`src/rtl/cordic_phase.sv`:
```
// Iterative CORDIC vectoring: one I/Q pair in, atan2(y,x) out as signed Q8.10 radians.
// Latency ITER+2 cycles from accept to out_valid; in_ready is low while busy, and samples offered then are dropped.
module cordic_phase #(
    parameter int IN_W = 16,
    parameter int ITER = 12
) (
    input  logic                   clk,
    input  logic                   rst,
    input  logic                   in_valid,
    output logic                   in_ready,
    input  logic signed [IN_W-1:0] x_in,
    input  logic signed [IN_W-1:0] y_in,
    output logic                   out_valid,
    output logic signed [18:0]     phase_out
);

    localparam int W  = IN_W + 2;
    localparam int ZW = 23;
    localparam int CW = 4;

    localparam logic signed [ZW-1:0] PI_Z = 23'sd51472;
    localparam logic signed [ZW-1:0] SAT  = 23'sd3217;
    localparam logic [CW-1:0]        LAST = CW'(ITER - 1);

    typedef enum logic [1:0] {IDLE, PRE, ROT, DONE} state_t;

    state_t                state, state_nxt;
    logic signed [W-1:0]   x, y;
    logic signed [ZW-1:0]  z;
    logic [CW-1:0]         i;
    logic                  zero_in;
    logic signed [ZW-1:0]  z_rnd;
    logic signed [18:0]    phase_sat;

    // atan(2^-k) in Q14 radians
    function automatic logic signed [ZW-1:0] atan_rom(input logic [CW-1:0] k);
        case (k)
            4'd0:    atan_rom = 23'sd12868;
            4'd1:    atan_rom = 23'sd7596;
            4'd2:    atan_rom = 23'sd4014;
            4'd3:    atan_rom = 23'sd2037;
            4'd4:    atan_rom = 23'sd1023;
            4'd5:    atan_rom = 23'sd512;
            4'd6:    atan_rom = 23'sd256;
            4'd7:    atan_rom = 23'sd128;
            4'd8:    atan_rom = 23'sd64;
            4'd9:    atan_rom = 23'sd32;
            4'd10:   atan_rom = 23'sd16;
            4'd11:   atan_rom = 23'sd8;
            4'd12:   atan_rom = 23'sd4;
            4'd13:   atan_rom = 23'sd2;
            default: atan_rom = 23'sd0;
        endcase
    endfunction

    always_ff @(posedge clk or posedge rst) begin
        if (rst) state <= IDLE;
        else     state <= state_nxt;
    end

    always_comb begin
        state_nxt = state;
        case (state)
            IDLE: if (in_valid) state_nxt = PRE;
            PRE:  state_nxt = ROT;
            ROT:  if (i == LAST) state_nxt = DONE;
            DONE: state_nxt = IDLE;
            default: state_nxt = IDLE;
        endcase
    end

    always_comb begin
        in_ready = (state == IDLE);
    end

    // Q14 -> Q10 with round-half-up, then clamp to +/-pi
    assign z_rnd = (z + 23'sd8) >>> 4;

    always_comb begin
        if (z_rnd > SAT)       phase_sat = 19'sd3217;
        else if (z_rnd < -SAT) phase_sat = -19'sd3217;
        else                   phase_sat = z_rnd[18:0];
    end

    always_ff @(posedge clk or posedge rst) begin
        if (rst) begin
            x         <= '0;
            y         <= '0;
            z         <= '0;
            i         <= '0;
            zero_in   <= 1'b0;
            out_valid <= 1'b0;
            phase_out <= '0;
        end else begin
            out_valid <= 1'b0;
            case (state)
                IDLE: begin
                    if (in_valid) begin
                        x       <= {{2{x_in[IN_W-1]}}, x_in};
                        y       <= {{2{y_in[IN_W-1]}}, y_in};
                        z       <= '0;
                        i       <= '0;
                        zero_in <= (x_in == '0) && (y_in == '0);
                    end
                end
                PRE: begin
                    // fold the left half-plane onto the right; the two guard bits absorb -(-2^(IN_W-1))
                    if (x[W-1]) begin
                        x <= -x;
                        y <= -y;
                        z <= y[W-1] ? -PI_Z : PI_Z;
                    end else begin
                        z <= '0;
                    end
                    i <= '0;
                end
                ROT: begin
                    if (!y[W-1]) begin
                        x <= x + (y >>> i);
                        y <= y - (x >>> i);
                        z <= z + atan_rom(i);
                    end else begin
                        x <= x - (y >>> i);
                        y <= y + (x >>> i);
                        z <= z - atan_rom(i);
                    end
                    i <= i + CW'(1);
                end
                DONE: begin
                    // the origin would otherwise accumulate the full ATAN sum
                    phase_out <= zero_in ? 19'sd0 : phase_sat;
                    out_valid <= 1'b1;
                end
                default: ;
            endcase
        end
    end

endmodule

```
`config.mk`:
```
export PLATFORM = asap7
export DESIGN_NAME = cordic_phase
export DESIGN_NICKNAME = d
export VERILOG_FILES = /design/src/rtl/cordic_phase.sv
export SDC_FILE = /design/constraint.sdc
export NUM_CORES = 1
export LEC_CHECK = 0
export BUFFER_PORTS_ARGS = -buffer_cell BUFx2_ASAP7_75t_R
export CAP_MARGIN = 20
export CELL_PAD_IN_SITES_DETAIL_PLACEMENT = 0
export CELL_PAD_IN_SITES_GLOBAL_PLACEMENT = 2
export CORE_MARGIN = 1
export CORE_UTILIZATION = 42
export CORNER = BC
export CTS_BUF_LIST = BUFx4_ASAP7_75t_R BUFx8_ASAP7_75t_R BUFx16f_ASAP7_75t_R
export DETAILED_ROUTE_END_ITERATION = 6
export PLACE_DENSITY_LB_ADDON = 0.1
export SYNTH_ARGS = -nofsm -noshare
export SYNTH_HDL_FRONTEND = slang
export SYNTH_SLANG_ARGS = --single-unit
```
`constraint.sdc`:
```
# times in ps, capacitances in fF
create_clock -name clk -period 650 [get_ports clk]
set_input_delay 32.5 -clock clk [delete_from_list [all_inputs] [get_ports clk]]
set_output_delay 32.5 -clock clk [all_outputs]
set_load 2 [all_outputs]
```
==> results of run 1 <==
## cell type report
class	instances	area share, %
timing repair buffer	88	3.51
sequential	80	15.6
tap	156	2.34
clock buffer	9	0.473
clock inverter	7	0.443
multi-input combinational	1252	73.7
tie	80	1.80
inverter	92	2.10
## cells in the mapped netlist (3+ instances only)
cell type    number
BUFx6f            7
AND3x1           66
OR5x1            12
OA31x2           11
INVx1            90
OA22x2            6
OAI21x1          58
OAI22x1          11
OR3x1            56
OR4x1            27
AOI21x1          26
OA211x2          85
NOR2x1           42
NAND3x1          11
BUFx4f            5
AOI221x1         20
FAx1              3
OA222x2           3
OA33x2            3
XOR2x2           26
AND2x2           64
NOR3x1            8
NAND2x1         115
BUFx3             7
AOI22x1          42
AO32x1           12
XNOR2x2         106
AO222x2           6
XNOR2x1           5
AO21x1          158
BUFx2           121
MAJx2            26
AO211x2           8
BUFx12f           4
DFFASRHQNx1      80
AO221x1          24
AND4x1           20
AO31x2            6
AO22x1           14
OA21x2          117
OR2x2            44
## through the flow
step                      setup WS, ps  std cells  instance area, µm²  utilization (%)
after CTS                         93.0       1764                 194             43.5
after global routing              70.2       1764                 194             43.5
after detailed placement          96.7       1735                 192             42.9
final                             82.9       1764                 194             43.5
after global placement             102       1735                 192             42.9
after floorplan                    135       1650                 193                -
## critical path, cell delays in order (launching register included)
cell	delay [ps]
DFFASRHQNx1	94
INVx3	47
OA211x2	50
OR3x1	30
AO32x1	25
OR4x1	40
OR4x1	55
OAI21x1	25
XOR2x1	25
XNOR2x2	31
AND4x1	13
OA211x2	31
OA21x2	20
OA21x2	19
OR3x1	18
OA211x2	26
## layer usage
| layer | part of all wire (%) | up-vias |
|---|---|---|
| M6 | 0 | 0 |
| M2 | 39 | 8816 |
| M3 | 53 | 668 |
| M5 | 1.5 | 0 |
| M4 | 6.1 | 57 |
| M1 | - | 5700 |
| M7 | 0 | - |
## layout by cell type (no fill, tap or decap), drive strengths merged, types with 3 or more instances in the layout
cell | netlist | final
AO21 | 158 | 158
OA21 | 117 | 117
NAND2 | 116 | 116
XNOR2 | 111 | 111
INV | 92 | 98
BUF | 146 | 97
OA211 | 85 | 85
DFFASRHQN | 80 | 80
TIEHI | 1 | 80
AND3 | 66 | 66
AND2 | 65 | 65
OAI21 | 58 | 58
OR3 | 58 | 58
OR2 | 44 | 44
NOR2 | 42 | 42
AOI22 | 42 | 42
OR4 | 28 | 28
XOR2 | 27 | 27
AOI21 | 26 | 26
MAJ | 26 | 26
AO221 | 24 | 24
AND4 | 21 | 21
AOI221 | 20 | 20
AO22 | 14 | 14
AO32 | 12 | 12
OR5 | 12 | 12
NAND3 | 11 | 11
OA31 | 11 | 11
OAI22 | 11 | 11
AO211 | 8 | 8
NOR3 | 8 | 8
AO222 | 6 | 6
OA22 | 6 | 6
AO31 | 6 | 6
OA222 | 3 | 3
OA33 | 3 | 3
FA | 3 | 3
## cells by family (layout without fill, tap and decap cells)
logic type | count (synthesis) | count (layout) | synth area share, %
fa+ha+maj | 29 | 29 | 2.12
simple gates | 473 | 473 | 23.2
other cells | 1 | 80 | 0.0230
compound gates | 612 | 612 | 38.4
flops | 80 | 80 | 16.0
buf+inv | 238 | 196 | 8.61
xor+xnor | 138 | 138 | 11.7
## what timing repair did
item                       CTS  global route
hold endpoints to repair    13             0
hold buffers                13             0
setup endpoints to repair    0             0
## flip-flops by register name (all words and copies together) (netlist names)
signal,cells
i,4
out_valid,1
phase_out,13
state,2
x,18
y,18
z,23
zero_in,1
## path summary, 6_finish.rpt
path                                      startpoint                        end  slack, ps  depth (start not counted)
max in group asynchronous                        rst           x[5]$_DFFE_PP0P_        550                          3
max                                 i[0]$_DFFE_PP0P_          y[14]$_DFFE_PP0P_         83                         15
min                                              rst  phase_out[11]$_DFFE_PP0P_      -0.06                          2
max reg2reg                         i[0]$_DFFE_PP0P_          y[14]$_DFFE_PP0P_         83                         15
min in group clk                             y_in[4]           y[4]$_DFFE_PP0P_          3                          4
min reg2reg                phase_out[11]$_DFFE_PP0P_  phase_out[11]$_DFFE_PP0P_         39                          1
==> impl_metrics.ini, run 1 <==
[run_status]
status = complete, but fails checks
violations = negative hold slack

[critical_path]
startpoint_type = register
crit_required_ps = 701
crit_path_max_fanout = 31
end_kind = register
critPathKind = register to register
cp.arrival_ps = 618

[synth]
ys_seq_area_share_pct = 16.0
syn_area_um2 = 190
yosysWarnings = 1
ys.flop_type = DFFASRHQNx1
synth.top_cell.area_share_pct = 16.0
avgSynthCellArea_um2 = 0.121
netlist_instances = 1571
ys_types = 53
synth_seq_cells = 80
synth_area_leaders = DFFASRHQNx1 16%, XNOR2x2 8.9%, AO21x1 7.3%
yosys.area.top_type = DFFASRHQNx1
async_reset_ff_share_pct = 100

[clocking]
insertion_delay_ps = 56
clk_path_buf_depth = 2
cts_resized = 0
cts_tree = built
cts_setup_buffers = 0
clock_sinks = 80
cts.clk_slew.worst_paths_ps = 24
cts_buffers = 9
htree_levels = 3
cts_root_buffer = BUFx4

[die]
core_um2 = 447
fp.dieH_um = 23.3
die_width_um = 23.3
pin_count = 56
num_rows = 78
initial_core_util_pct = 42.5
dieArea_um2 = 541

[global_routing]
grt_max_degree = 74
grt_use_m2_pct = 25.3
m3_usage_pct = 24.7
grt_pass1_wl_um = 7600
grt_pass1_vias = 13400
top_usage_layer = M2
grtUsageTotal_pct = 11.2
grt-ovfl-total = 0
m4_usage_pct = 2.16

[timing]
max_freq_mhz = 1760
final-hold-violation-count = 1
tns_ps = 0
rsz0062_at_grt = no
clock-skew-final_ps = 5.26
fin_crit_sh_pct = 87.2
setup_viol_count_final = 0
slew_viol_final = 0
relSlewSlack_pct = 41.5
hold_slack_ps = -0.0645
worst_pin_slew_ps = 187
min_period_ps = 567

[detailed_routing]
drtPass1Iterations = 4
drc_errors = 0
wl_m3_um = 2710
ant_nets = 0
wl_m4_um = 312
drt_wl_total_um = 5090
vias = 15200
wl_m2_um = 2000
drtIter0Drc = 394
avgViaCountPerCell = 8.64
wl_per_cell_um = 2.89

[placed_design]
portBuffers = 55
gp_congestion = 0.603
dpl.hpwl_um = 3860

[final_layout]
drive_above_1_share_pct = 38.8
layout.area.seq_um2 = 30.3
nFillCells = 2416
area_delta_synth_final_pct = 2.28
finalNetCount = 1641
num_antenna_cells = 0
multi_input_area_um2 = 143

[worst_hold_path]
hp-class = input pin to asynchronous set/reset pin

[job]
cap_violations = 0
Power of run 1 is left out: the tool's default activity adds up to more than one toggle a clock period on the data nets, which glitch-free logic cannot reach.
==> run 2: changes to the inputs <==
--- a/config.mk
+++ b/config.mk
@@ -5,12 +5,13 @@
 export SDC_FILE = /design/constraint.sdc
 export NUM_CORES = 1
 export LEC_CHECK = 0
+export ABC_AREA = 1
 export BUFFER_PORTS_ARGS = -buffer_cell BUFx2_ASAP7_75t_R
 export CAP_MARGIN = 20
 export CELL_PAD_IN_SITES_DETAIL_PLACEMENT = 0
 export CELL_PAD_IN_SITES_GLOBAL_PLACEMENT = 2
 export CORE_MARGIN = 1
-export CORE_UTILIZATION = 42
+export CORE_UTILIZATION = 41
 export CORNER = BC
 export CTS_BUF_LIST = BUFx4_ASAP7_75t_R BUFx8_ASAP7_75t_R BUFx16f_ASAP7_75t_R
 export DETAILED_ROUTE_END_ITERATION = 6
==> impl_metrics.ini, run 2 <==
[synth]
synth.most_common_cell = INVx1
async_reset_ff_share_pct = 100
netlist_instances = 2120
yosys.area.top_type = AOI21x1
ys_types = 46
synth_area_leaders = AOI21x1 13%, DFFASRHQNx1 13%, OAI21x1 13%
synth.top_cell.area_share_pct = 13.4
ys.flop_type = DFFASRHQNx1
syn_area_um2 = 228
ys_seq_area_share_pct = 13.3
yosysWarnings = 1
avgSynthCellArea_um2 = 0.107
synth_commonest_cells = 306 x INVx1, 279 x NOR2x1, 272 x NAND2x1
synth_seq_cells = 80

[detailed_routing]
wl_m3_um = 3060
wl_m2_um = 2420
drc_errors = 0
drtPass1Iterations = 4
avgViaCountPerCell = 7.48
vias = 17600
wl_per_cell_um = 2.53
wl_m4_um = 322
ant_nets = 0
drtIter0Drc = 295
drt_wl_total_um = 5940

[timing]
tns_ps = 0
rsz0062_at_grt = no
clock-skew-final_ps = 6.34
relSlewSlack_pct = 16.4
min_period_ps = 553
worst_pin_slew_ps = 267
final-hold-violation-count = 0
setup_viol_count_final = 0
hold_slack_ps = 11.4
slew_viol_final = 0
max_freq_mhz = 1810
fin_crit_sh_pct = 85.1

[global_routing]
grtUsageTotal_pct = 11.2
grt_pass1_vias = 16100
grt-ovfl-total = 0
grt_max_degree = 75
grt_pass1_wl_um = 9040

[die]
pin_count = 56
dieArea_um2 = 654
die_width_um = 25.6
initial_core_util_pct = 41.8
num_rows = 86
fp.dieH_um = 25.6
core_um2 = 545

[critical_path]
cp.arrival_ps = 584
crit_path_max_fanout = 74
end_kind = register
critPathKind = register to register
startpoint_type = register
crit_required_ps = 681

[final_layout]
mostFrequentLayoutCells = 305 x INVx1, 279 x NOR2x1, 272 x NAND2x1, 262 x AOI21x1, 246 x OAI21x1
final_cells = 2351
finalNetCount = 2212
top_regs = z x23, x x18, y x18
num_antenna_cells = 0
area_delta_synth_final_pct = 2.82
final_common_cell = INVx1
drive_above_1_share_pct = 16.8
regMostFlops = z
largest_register_ffs = 23
stdcell_area_um2 = 234

[run_status]
status = complete, no violations

[clocking]
cts_root_buffer = BUFx8
clock_sinks = 80
cts_resized = 0
cts_setup_buffers = 0
cts_buffers = 9
cts.clk_slew.worst_paths_ps = 16
insertion_delay_ps = 49
clk_path_buf_depth = 2
htree_levels = 3
cts_tree = built

[placed_design]
dpl.hpwl_um = 4800
dpl-instance-area_um2 = 231
portBuffers = 55
placedCellCount = 2329
gp_congestion = 0.605

[job]
cap_violations = 0

[worst_hold_path]
hp-class = input pin to register
[run 2: per-stage QoR]
stage,worst slack [ps],util (%)
2_1_floorplan,217,-
3_3_place_gp,152,42.3
3_5_place_dp,149,42.3
4_1_cts,148,42.9
5_1_grt,80.6,42.9
6_report,97.1,42.9
[run 2: repair_timing]
item / 4_1_cts / 5_1_grt
setup endpoints to repair: 0 / 0
hold buffers: 6 / 0
hold endpoints to repair: 6 / 0
[run 2: critical path, cell delays in order (launching register included)]
cell         delay [ps]
DFFASRHQNx1          55
BUFx6f               28
NOR2x1               46
OAI21x1              16
AOI21x1              19
OAI21x1              15
NAND2x1              24
OAI21x1              27
NAND3x2              32
NOR2x2               23
NAND2x2              23
OAI21x1              11
AOI21x1              19
NOR2x2               23
NAND2x2              17
NOR2x2               10
NAND2x1              18
NAND3x1              10
AOI21x1              11
NAND2x1              11
AOI21x1              10
[run 2: layout make-up]
cell class	count	area [µm²]
inverter	319	14.3
clock inverter	7	1.34
multi-input combinational	1606	172
tie	80	3.50
sequential	80	30.3
timing repair buffer	78	6.11
clock buffer	9	1.57
tap	172	5.02
fill	3110	311
[run 2: path summary, 6_finish.rpt]
path                                     startpoint                  endpoint  slack (ps)  cells after the start
setup / recovery                   i[0]$_DFFE_PP0P_         y[16]$_DFFE_PP0P_          97                     20
hold / removal                              x_in[7]          x[7]$_DFFE_PP0P_          11                      4
setup reg to reg                   i[0]$_DFFE_PP0P_         y[16]$_DFFE_PP0P_          97                     20
hold reg to reg            phase_out[0]$_DFFE_PP0P_  phase_out[0]$_DFFE_PP0P_          38                      1
max in group asynchronous                       rst          i[2]$_DFFE_PP0P_         504                      3
min in group asynchronous                       rst         y[13]$_DFFE_PP0P_          29                      2
[run 2: kinds of logic (layout without fill, tap and decap cells)]
kind of cell	Yosys count	count (layout)	share of synthesized area (%)
AND/OR/NAND/NOR	800	800	33.5
flip-flops	80	80	13.3
XOR/XNOR	67	67	4.72
adder cells (fa/ha/maj)	6	6	0.442
other	1	80	0.0192
buffers and inverters	433	413	11.1
AO/OA/AOI/OAI	733	733	36.8
[run 2: metal layers]
metal | up-vias | global-route usage (%) | share of wire (%)
M1 | 6931 | - | -
M2 | 9948 | 26.0 | 41
M3 | 638 | 23.9 | 51
M4 | 75 | 1.83 | 5.4
M5 | 0 | 2.17 | 2.4
M6 | 0 | 0 | 0
M7 | - | 0 | 0
Power of run 2 is left out for the same reason.
